===== config.mk =====
export PLATFORM = ihp-sg13g2
export DESIGN_NAME = conv_wx_issue
export DESIGN_NICKNAME = d
export VERILOG_FILES = /design/src/rtl/conv_wx_issue.sv
export SDC_FILE = /design/constraint.sdc
export NUM_CORES = 1
export LEC_CHECK = 0
export CAP_MARGIN = 40
export CORE_MARGIN = 20
export CORE_UTILIZATION = 35
export DETAILED_ROUTE_END_ITERATION = 10
export DONT_BUFFER_PORTS = 1
export GPL_TIMING_DRIVEN = 0
export PLACE_DENSITY = 0.53
export SYNTH_ARGS = -nofsm -noshare
export SYNTH_HDL_FRONTEND = slang
export SYNTH_SLANG_ARGS = --single-unit

===== constraint.sdc =====
create_clock -name main_clk -period 2.6 [get_ports main_clk]
set_clock_uncertainty 0.2 [all_clocks]
set_input_delay 0.26 -clock main_clk [delete_from_list [all_inputs] [get_ports main_clk]]
set_output_delay 0.26 -clock main_clk [all_outputs]
set_load 0.02 [all_outputs]

===== src/rtl/conv_wx_issue.sv =====
// Pairs weight/activation beats into tagged FIFO writes for a job of n_grp x n_step beats.
// Optional performance counters are enabled with the CONV_WX_ISSUE_PERF_EN macro.
`ifndef SA_TAG_DW
`define SA_TAG_DW 3
`endif
`ifndef M
`define M 1
`endif
`ifndef P
`define P 1
`endif

module conv_wx_issue #(
    parameter int TAG_DW = `SA_TAG_DW,
    parameter int W_DW   = `M*4*8,
    parameter int X_DW   = `P*2*8
) (
    input  logic                          main_clk,
    input  logic                          main_rst,
    input  logic                          start,
    input  logic [15:0]                   n_grp,
    input  logic [15:0]                   n_step,
    output logic                          busy,
    output logic                          done,
    input  logic                          w_valid,
    output logic                          w_ready,
    input  logic [W_DW-1:0]               w_data,
    input  logic                          x_valid,
    output logic                          x_ready,
    input  logic [X_DW-1:0]               x_data,
    input  logic                          fifo_prog_full,
    output logic                          fifo_wr_en,
    output logic [TAG_DW+W_DW+X_DW-1:0]   fifo_din,
    output logic [31:0]                   busy_cnt,
    output logic [31:0]                   stall_cnt
);
    localparam int DIN_W = TAG_DW + W_DW + X_DW;

    typedef enum logic [1:0] {S_IDLE, S_RUN, S_FLUSH, S_DONE} state_t;

    state_t             state_q, state_d;
    logic [15:0]        n_grp_q, n_grp_d, n_step_q, n_step_d;
    logic [15:0]        step_q, step_d, grp_q, grp_d;
    logic               wr_en_q, wr_en_d;
    logic [DIN_W-1:0]   din_q, din_d;
    logic               busy_q, busy_d, done_q, done_d;
    logic               fire, last_step, last_grp;
    logic [TAG_DW-1:0]  tag;

    assign fire    = (state_q == S_RUN) & w_valid & x_valid & ~fifo_prog_full;
    assign w_ready = fire;
    assign x_ready = fire;

    always_comb begin
        state_d   = state_q;
        n_grp_d   = n_grp_q;
        n_step_d  = n_step_q;
        step_d    = step_q;
        grp_d     = grp_q;
        din_d     = din_q;
        wr_en_d   = fire;
        last_step = (step_q == n_step_q - 16'd1);
        last_grp  = (grp_q == n_grp_q - 16'd1);
        tag       = '0;
        tag[0]    = (step_q == 16'd0);
        tag[1]    = last_step;
        tag[2]    = last_step & last_grp;
        if (fire) din_d = {tag, w_data, x_data};
        case (state_q)
            S_IDLE: if (start) begin
                n_grp_d  = n_grp;
                n_step_d = n_step;
                step_d   = '0;
                grp_d    = '0;
                // an empty job completes immediately without touching the FIFO
                state_d  = (n_grp == 16'd0 || n_step == 16'd0) ? S_DONE : S_RUN;
            end
            S_RUN: if (fire) begin
                if (last_step) begin
                    step_d = '0;
                    if (last_grp) state_d = S_FLUSH;
                    else          grp_d   = grp_q + 16'd1;
                end else begin
                    step_d = step_q + 16'd1;
                end
            end
            S_FLUSH: state_d = S_DONE;
            default: state_d = S_IDLE;
        endcase
        busy_d = (state_d != S_IDLE);
        done_d = (state_d == S_DONE);
    end

    always_ff @(posedge main_clk) begin
        if (main_rst) begin
            state_q  <= S_IDLE;
            n_grp_q  <= '0;
            n_step_q <= '0;
            step_q   <= '0;
            grp_q    <= '0;
            wr_en_q  <= 1'b0;
            din_q    <= '0;
            busy_q   <= 1'b0;
            done_q   <= 1'b0;
        end else begin
            state_q  <= state_d;
            n_grp_q  <= n_grp_d;
            n_step_q <= n_step_d;
            step_q   <= step_d;
            grp_q    <= grp_d;
            wr_en_q  <= wr_en_d;
            din_q    <= din_d;
            busy_q   <= busy_d;
            done_q   <= done_d;
        end
    end

    assign busy       = busy_q;
    assign done       = done_q;
    assign fifo_wr_en = wr_en_q;
    assign fifo_din   = din_q;

`ifdef CONV_WX_ISSUE_PERF_EN
    logic [31:0] busy_cnt_q, busy_cnt_d, stall_cnt_q, stall_cnt_d;

    always_comb begin
        busy_cnt_d  = busy_cnt_q;
        stall_cnt_d = stall_cnt_q;
        if (state_q == S_IDLE && start) begin
            busy_cnt_d  = '0;
            stall_cnt_d = '0;
        end else begin
            if (busy_q && busy_cnt_q != '1) busy_cnt_d = busy_cnt_q + 32'd1;
            if (state_q == S_RUN && w_valid && x_valid && fifo_prog_full && stall_cnt_q != '1)
                stall_cnt_d = stall_cnt_q + 32'd1;
        end
    end

    always_ff @(posedge main_clk) begin
        if (main_rst) begin
            busy_cnt_q  <= '0;
            stall_cnt_q <= '0;
        end else begin
            busy_cnt_q  <= busy_cnt_d;
            stall_cnt_q <= stall_cnt_d;
        end
    end

    assign busy_cnt  = busy_cnt_q;
    assign stall_cnt = stall_cnt_q;
`else
    assign busy_cnt  = '0;
    assign stall_cnt = '0;
`endif

endmodule

Word level (Yosys, flattened, before mapping)

Index checks and enable logic that the tools add are counted.
W data, S select, Z words.

ROM bits: 0
Output and inout port bits: 120
Flip-flop bits (word level): 120
Bits in latches: 0
Bits in writable memories: 0
Word-level logic and storage cells: 51
Memories: 0
Input port bits: 86

Mux-type cells: 14
Multiply operators: 0
Eq/ne operators: 9
Magnitude comparators: 0
Shift-type cells: 0
Reduce and logical (&&, ||, !) cells: 10
Add/subtract/negate cells: 4
Bitwise gates (word level): 5
Divide/modulo/power cells: 0

Operator list:

| kind                    | count |
|---|---|
| $mux W16                | 6 |
| $pmux W16 S2            | 2 |
| $logic_not A16 Y1       | 3 |
| $add A16 B1 Y16 const B | 2 |
| $eq A16 B16 Y1          | 2 |
| $sub A16 B1 Y16 const B | 2 |
| $mux W2                 | 5 |
| $ne A2 B2 Y1 const B    | 4 |
| $pmux W2 S3             | 1 |
| $reduce_and A5 Y1       | 1 |
| $and A1 B1 Y1           | 4 |
| $eq A2 B2 Y1 const B    | 2 |
| $reduce_bool A2 Y1      | 2 |
| $reduce_and A3 Y1       | 1 |
| $eq A2 B1 Y1 const B    | 1 |
| $logic_not A2 Y1        | 1 |
| $reduce_and A2 Y1       | 1 |
| $logic_or A1 B1 Y1      | 1 |
| $not A1 Y1              | 1 |

Depth between registers and ports, before layout

Gate-level depths: netlist of run 1.

Depth in word-level cells: 7
Depth in mapped cells: 11
Gate-level depth less buffers: 8

Worst setup path before layout of run 1

Ideal clock, no wire load.

Path kind: reg-to-reg
Start: register n_step_q[0]
End: register grp_q[14]
Data arrival time: 1739 ps
Setup time: 122 ps
Path buffers: 2
Clock period less this slack: 2060 ps
Data required time: 2278 ps
Cell stages (with the launch flop): 11
Slack: 540 ps
Path through: dfrbpq_1 buf_16 nor4_2 nand3b_1 mux2_2 a221oi_1 and4_1 buf_8 nand4_1 nor3_2 mux2_1

Cells in the longest elaborated chain, start to end: 4

RTL lines:

| what                               | line | text |
|---|---|---|
| from (decl)                        | 42   | `logic [15:0] n_grp_q, n_grp_d, n_step_q, n_step_d;` |
| from (signal assigned)             | 108  | `n_step_q <= n_step_d;` |
| $sub A16 B1 Y16                    | 62   | `last_step = (step_q == n_step_q - 16'd1);` |
| $eq A16 B16 Y1                     | 62   |  |
| $ne A2 B2 Y1 (no source line)      | --   |  |
| $reduce_and A5 Y1 (no source line) | --   |  |
| to (signal assigned)               | 110  | `grp_q <= grp_d;` |
| to (decl)                          | 43   | `logic [15:0] step_q, step_d, grp_q, grp_d;` |

No other way between the ends.
A chain may end at the register's enable or synchronous reset.

Worst setup path in the final report of run 1

Start: register n_step_q[5]
End: register step_q[11]

Cells in the longest elaborated chain, start to end: 5

RTL lines:

| what                 | line | text |
|---|---|---|
| $sub A16 B1 Y16      | 62   |  |
| $eq A16 B16 Y1       | 62   |  |
| $mux W16             | 79   | `if (last_step) begin` |
| $mux W16             | 78   | `S_RUN: if (fire) begin` |
| $pmux W16 S2         | 69   | `case (state_q)` |
| to (signal assigned) | 109  | `step_q <= step_d;` |
| to (decl)            | 43   |  |

No other way between the ends. The select of a mux whose other input is x is not followed.

==> results of run 1 <==
-- flip-flops by register name, summed over array words and instances, names as in the netlist --
register,flops
busy,1
fifo_wr_en,1
fifo_din,51
n_step_q,16
state_q,2
done,1
n_grp_q,16
grp_q,16
step_q,16
-- synthesized netlist by cell type (6+ instances only) --
cell type / n / area, sq um
a21o_1: 10 / 127.0
a21oi_1: 97 / 880.0
a221oi_1: 6 / 87.09
a22oi_1: 8 / 86.79
and2_1: 15 / 136.1
and3_1: 11 / 139.7
and4_1: 10 / 145.2
buf_1: 116 / 841.9
dfrbpq_1: 120 / 5879
inv_1: 24 / 130.6
mux2_1: 11 / 199.6
nand2_1: 195 / 1415
nand2b_1: 15 / 136.1
nand3_1: 24 / 217.7
nand3b_1: 12 / 152.4
nand4_1: 29 / 315.7
nor2_1: 34 / 246.8
nor2_2: 10 / 108.9
nor2b_1: 12 / 108.9
nor3_1: 17 / 154.2
nor4_1: 20 / 217.7
o21ai_1: 22 / 199.6
or4_1: 7 / 101.6
xnor2_1: 21 / 304.8
xor2_1: 16 / 232.2
-- logic make-up after synthesis --
| kind of cell | Yosys count |
|---|---|
| DFF | 120 |
| xor gates and xnor gates | 37 |
| AOI/OAI and AO/OA | 144 |
| and+or+nand+nor | 423 |
| other | 2 |
| buffers and inverters | 156 |
| muxes | 12 |
-- stage by stage --
stage	hold slack, ps	worst slack, ps	power, mW	std cells	util (%)
6_report	66.80	211.4	5.785	1263	48.42
5_1_grt	87.40	-10.97	5.984	1263	48.42
4_1_cts	51.79	44.55	5.795	1262	48.33
3_5_place_dp	103.9	-256.2	3.106	1118	40.27
3_3_place_gp	96.23	240.3	3.081	1076	39.44
2_1_floorplan	85.51	539.6	2.983	1076	-
-- area by class of cell --
class	count	area, sq um
Fill cell	2179	18810
Multi-Input combinational cell	616	5937
Sequential cell	120	5879
Timing Repair Buffer	130	1707
Clock buffer	49	1504
Tie cell	184	1335
Buffer	132	1123
Inverter	24	130.6
Clock inverter	8	43.55
-- layer usage --
layer	global-route usage [%]	wire (um)
Metal2	20.26	17710
Metal3	14.47	16400
Metal4	0	719
Metal5	0	6
-- power groups by stage --
stage          logic, mW  clock network [mW]  registers [mW]
2_1_floorplan      0.364                   0            2.62
3_3_place_gp       0.449                   0            2.63
3_5_place_dp       0.474                   0            2.63
4_1_cts            0.570                2.61            2.61
5_1_grt            0.649                2.72            2.62
6_report           0.585                2.59            2.61
-- worst max-delay path, cell delays in order, from the launching register on --
cell      delay (ps)
dfrbpq_1         240
nor2_1           200
nand3b_1         180
mux2_1           180
a221oi_1         200
and4_1           220
buf_8             90
buf_2            130
a21oi_2          120
o21ai_1          200
buf_8            130
buf_4            140
nor2_2            50
-- worst max-delay path by stage --
stage / startpoint / to / slack (ps)
after floorplan: n_step_q[0] / grp_q[14] / 540
after global placement: n_grp_q[0] / grp_q[2] / 240
after detailed placement: n_step_q[0] / step_q[13] / -260
after CTS: n_step_q[0] / step_q[11] / 40
after global routing: n_step_q[0] / step_q[11] / -10
final: n_step_q[5] / step_q[11] / 210
-- what timing repair did --
item / 4_1_cts / 5_1_grt
setup buffers: 6 / 1
endpoints found under the setup margin: 14 / 14
hold endpoints to repair: 84 / 0
resized for setup: 3 / 8
pin swaps: 4 / 2
hold buffers: 81 / 0
==> flow_summary_export.csv, run 1 <==
group,metric,value,unit
outcome,status,"finished, violations left",
outcome,violations,"fanout limit",
power_and_ir_drop,seq_power_share,45.1,%
detailed_routing,vias,6905,
sta,max_freq,418.6,MHz
worst_hold_path,hold_end,"state_q[0]",
clock_tree,cts_buffers,49,
clock_tree,cts_tree,"built",
sta,maxSlewViolCount,0,
cells_and_area,final_common_cell,"nand2_1",
worst_hold_path,hp-class,"in2reg",
detailed_routing,drc,0,
placement,io_buffers,0,
detailed_routing,drt-total-wl,34840,um
power_and_ir_drop,p_comb_share,10.1,%
power_and_ir_drop,p_int,4.657,mW
critical_path,crit_required,2640,ps
cells_and_area,area_growth,35.20,%
power_and_ir_drop,sw_frac_of_total,19.49,%
synthesis,ys_seq_area_share,45.01,%
critical_path,endpoint_kind,"flip-flop",
detailed_routing,drt-initial-drc-count,304,
detailed_routing,viasPerCell,5.467,
cells_and_area,drive_gt1_share,7.443,%
critical_path,worstRegToRegCells,12,
cells_and_area,nNetsFinal,1343,
global_routing,grt_max_degree,17,
critical_path,crit_fanout,8,
clock_tree,htree_levels,5,
die,initial_core_util,35.82,%
sta,finalHoldViolCount,0,
synthesis,synth-main-ff-cell,"dfrbpq_1",
die,dieArea,54370,sq um
cells_and_area,design_area,17660,sq um
synthesis,synth-compound-area-share,10.68,%
power_and_ir_drop,power.leakage,1275,nW
critical_path,rr_endpoint,"step_q[11]",
critical_path,cp-start-kind,"flip-flop",
cells_and_area,diodes,0,
critical_path,reg2reg_slack,210,ps
job,drv_cap,0,
synthesis,synthMuxAreaShare,1.681,%
synthesis,yosys.area_share.simple,28.81,%
placement,post-dp-hpwl,26510,um
synthesis,ys_warn_count,1,
sta,fin_crit,2389,ps
global_routing,antenna_found_initial,0,
critical_path,path_class,"reg2reg",
global_routing,grt_usage,8.536,%
worst_hold_path,hold_path.startpoint,"main_rst",
sta,worst_slew_pin_slew,458.2,ps
global_routing,grt_pass1_wl,52500,um
sta,drv_fanout,1,
die,nWellTaps,0,
die,die_h,233.2,um
detailed_routing,drt_first_pass_iters,4,
die,boundaryPins,206,
synthesis,synthesis.area,13060,sq um
clock_tree,clock_path_buffers,3,
synthesis,avgSynthCellArea,14.61,sq um
placement,place.gp.congestion,0.5904,
critical_path,cp.arrival,2430,ps
synthesis,syn_inst,894,
sta,fin_crit_sh,91.87,%
cells_and_area,final_cell_mix,"nand2_1, buf_1, dfrbpq_1, tiehi, a21oi_1",
placement,placed_area,14690,sq um
synthesis,synth_comb_area_leader,"simple AND/OR/NAND/NOR gates",
sta,setup_viol,0,
die,die_w,233.2,um
sta,slew_headroom,81.73,%
worst_hold_path,hold_depth,3,
power_and_ir_drop,p_per_area,327.6,nW/um^2
synthesis,yosys.area_share.xor_xnor,4.112,%
synthesis,netlist-cell-type-count,37,
clock_tree,numClockSinks,120,
clock_tree,clk_latency,360,ps
synthesis,ys_ff_latch,120,
detailed_routing,ant_nets,0,
die,num_rows,50,
detailed_routing,wl_per_cell,27.59,um
global_routing,gr-total-overflow,0,
clock_tree,cts_root_buf,"buf_8",
power_and_ir_drop,clkPwrFrac,44.7,%
sta,fin_setup_tns,0,ps
die,coreArea,36470,sq um
global_routing,grt_pass1_vias,7005,
clock_tree,clkSlewWorstSetupHoldPaths,30,ps
critical_path,r2r_start,"n_step_q[5]",
power_and_ir_drop,switchingPower,1.128,mW
power_and_ir_drop,ir_drop,8.598,mV
(Power assumes the default switching activity.)
==> run 2: changes to the inputs <==
--- a/config.mk
+++ b/config.mk
@@ -8,10 +8,12 @@
 export CAP_MARGIN = 40
 export CORE_MARGIN = 20
 export CORE_UTILIZATION = 35
+export CTS_BUF_LIST = sg13g2_buf_4 sg13g2_buf_8
 export DETAILED_ROUTE_END_ITERATION = 10
 export DONT_BUFFER_PORTS = 1
 export GPL_TIMING_DRIVEN = 0
 export PLACE_DENSITY = 0.53
+export SKIP_LAST_GASP = 1
 export SYNTH_ARGS = -nofsm -noshare
 export SYNTH_HDL_FRONTEND = slang
 export SYNTH_SLANG_ARGS = --single-unit
==> run 2 against run 1 <==
Compared with the run above: the run still ends with fanout limit unresolved; critical path type unchanged; die area unchanged; combinational power about the same; fmax decreased by 0.48%; largest power group unchanged; worst hold slack improved by 42 ps; final cell count unchanged; via count decreased by 0.56%; sequential share of layout area increased by 0.69 points; critical path depth increased by 2; count of clock-buffer cells in the layout unchanged.
==> flow_summary_export.csv, run 2 (synthesis results as in run 1) <==
group,metric,value,unit
outcome,status,"finished, violations left",
outcome,violations,"fanout limit",
sta,setup_viol,0,
die,nWellTaps,0,
power_and_ir_drop,clkPwrFrac,39.3,%
global_routing,gr-total-overflow,0,
critical_path,path_class,"reg2reg",
detailed_routing,ant_nets,0,
detailed_routing,drt-total-wl,34780,um
power_and_ir_drop,sw_frac_of_total,20.01,%
detailed_routing,wl_per_cell,27.53,um
sta,max_freq,416.6,MHz
detailed_routing,drt-initial-drc-count,328,
critical_path,rr_endpoint,"step_q[11]",
critical_path,crit_fanout,8,
placement,place.gp.congestion,0.5904,
power_and_ir_drop,ir_drop,10.32,mV
global_routing,grt_pass1_wl,52430,um
cells_and_area,drive_gt1_share,7.284,%
die,boundaryPins,206,
die,dieArea,54370,sq um
clock_tree,htree_levels,5,
sta,finalHoldViolCount,0,
sta,fin_setup_tns,0,ps
power_and_ir_drop,p_comb_share,11.1,%
cells_and_area,largest_register_ffs,51,
die,initial_core_util,35.82,%
sta,maxSlewViolCount,0,
global_routing,antenna_found_initial,0,
sta,hold_ws,108.4,ps
detailed_routing,viasPerCell,5.436,
cells_and_area,area_growth,32.46,%
clock_tree,clk_latency,300,ps
detailed_routing,vias,6866,
power_and_ir_drop,p_int,4.212,mW
detailed_routing,drt_first_pass_iters,4,
clock_tree,cts_buffers,49,
placement,io_buffers,0,
detailed_routing,wl_metal2,17740,um
global_routing,grt_max_degree,17,
critical_path,cp-start-kind,"flip-flop",
die,num_rows,50,
power_and_ir_drop,seq_power_share,49.6,%
cells_and_area,final_cell_mix,"nand2_1, buf_1, dfrbpq_1, tiehi, a21oi_1",
worst_hold_path,hp-class,"reg2reg",
clock_tree,clkSlewWorstSetupHoldPaths,20,ps
clock_tree,numClockSinks,120,
die,coreArea,36470,sq um
clock_tree,cts_tree,"built",
critical_path,cp.arrival,2380,ps
sta,slew_headroom,82.17,%
sta,fin_crit_sh,92.32,%
sta,fin_crit,2400,ps
critical_path,reg2reg_slack,200,ps
worst_hold_path,hold_depth,2,
clock_tree,clock_path_buffers,3,
global_routing,grt_pass1_vias,6996,
critical_path,r2r_start,"n_step_q[0]",
cells_and_area,diodes,0,
detailed_routing,drc,0,
power_and_ir_drop,p_per_area,304.4,nW/um^2
worst_hold_path,hold_end,"n_grp_q[15]",
clock_tree,cts_root_buf,"buf_8",
die,die_w,233.2,um
critical_path,crit_required,2580,ps
cells_and_area,nNetsFinal,1343,
power_and_ir_drop,switchingPower,1.054,mW
global_routing,grt_usage,8.511,%
critical_path,worstRegToRegCells,14,
die,die_h,233.2,um
cells_and_area,final_common_cell,"nand2_1",
sta,drv_fanout,1,
detailed_routing,wl_metal4,612,um
power_and_ir_drop,power.leakage,1285,nW
detailed_routing,dr_wl_metal3,16430,um
placement,post-dp-hpwl,26510,um
job,drv_cap,0,
worst_hold_path,hold_path.startpoint,"n_grp_q[15]",
cells_and_area,fillers,2212,
sta,worst_slew_pin_slew,447.0,ps
critical_path,endpoint_kind,"flip-flop",
[run 2: worst max-delay path, stage by stage, from the launching register on]
cell and delay, ps:
dfrbpq_1 200, buf_16 90, nor4_2 140, buf_2 150, nand4_1 160, nor3_1 140
mux2_1 160, and4_1 190, buf_8 90, buf_2 120, a21oi_2 130, o21ai_1 210
buf_8 130, buf_4 140, nor2_2 50
[run 2: how the worst max path moves through the flow]
stage,start,end,slack [ps]
CTS,n_step_q[0],step_q[11],50
global route,n_step_q[0],step_q[11],-1
finish,n_step_q[0],step_q[11],200
detailed placement,n_step_q[0],step_q[13],-260
global placement,n_grp_q[0],grp_q[2],240
floorplan,n_step_q[0],grp_q[14],540
[run 2: cell type report]
class | count | area [sq um] | share of cell area (%)
clock inverter | 8 | 43.55 | 0.2517
multi-input combinational | 616 | 5929 | 34.27
sequential | 120 | 5879 | 33.98
inverter | 24 | 130.6 | 0.7550
buffer | 132 | 1123 | 6.491
clock buffer | 49 | 1156 | 6.680
tie | 184 | 1335 | 7.718
timing repair buffer | 130 | 1706 | 9.857
[run 2: layer usage]
| metal | vias to the layer above | track usage (%) | part of all wire (%) |
|---|---|---|---|
| Metal2 | 3164 | 20.15 | 51 |
| Metal5 | - | 0 | 0 |
| Metal4 | 0 | 0 | 1.8 |
| Metal3 | 101 | 14.47 | 47 |
| Metal1 | 3601 | - | - |
[run 2: repair_timing]
item                                   in CTS  in global routing
resized for setup                           2                  7
setup buffers                               6                  1
pin swaps                                   4                  2
endpoints found under the hold margin      83                  0
hold buffers                               81                  0
setup endpoints to repair                  13                 14
[run 2: power groups by stage]
stage,clock network (mW),registers (mW),logic (mW)
after detailed placement,0,2.63,0.474
after CTS,2.09,2.61,0.570
after global placement,0,2.63,0.449
final,2.07,2.61,0.584
after global routing,2.19,2.62,0.648
after floorplan,0,2.62,0.364
[run 2: metrics by stage]
step                      setup slack (ps)  utilization (%)  instances  power, mW  area (sq um)
after floorplan                      539.6                -       1076      2.983         14380
after global placement               240.3            39.44       1076      3.081         14380
after detailed placement            -256.2            40.27       1118      3.106         14690
after CTS                            49.92            47.37       1262      5.269         17280
after global routing               -0.9768            47.44       1263      5.456         17300
final                                199.8            47.44       1263      5.266         17300
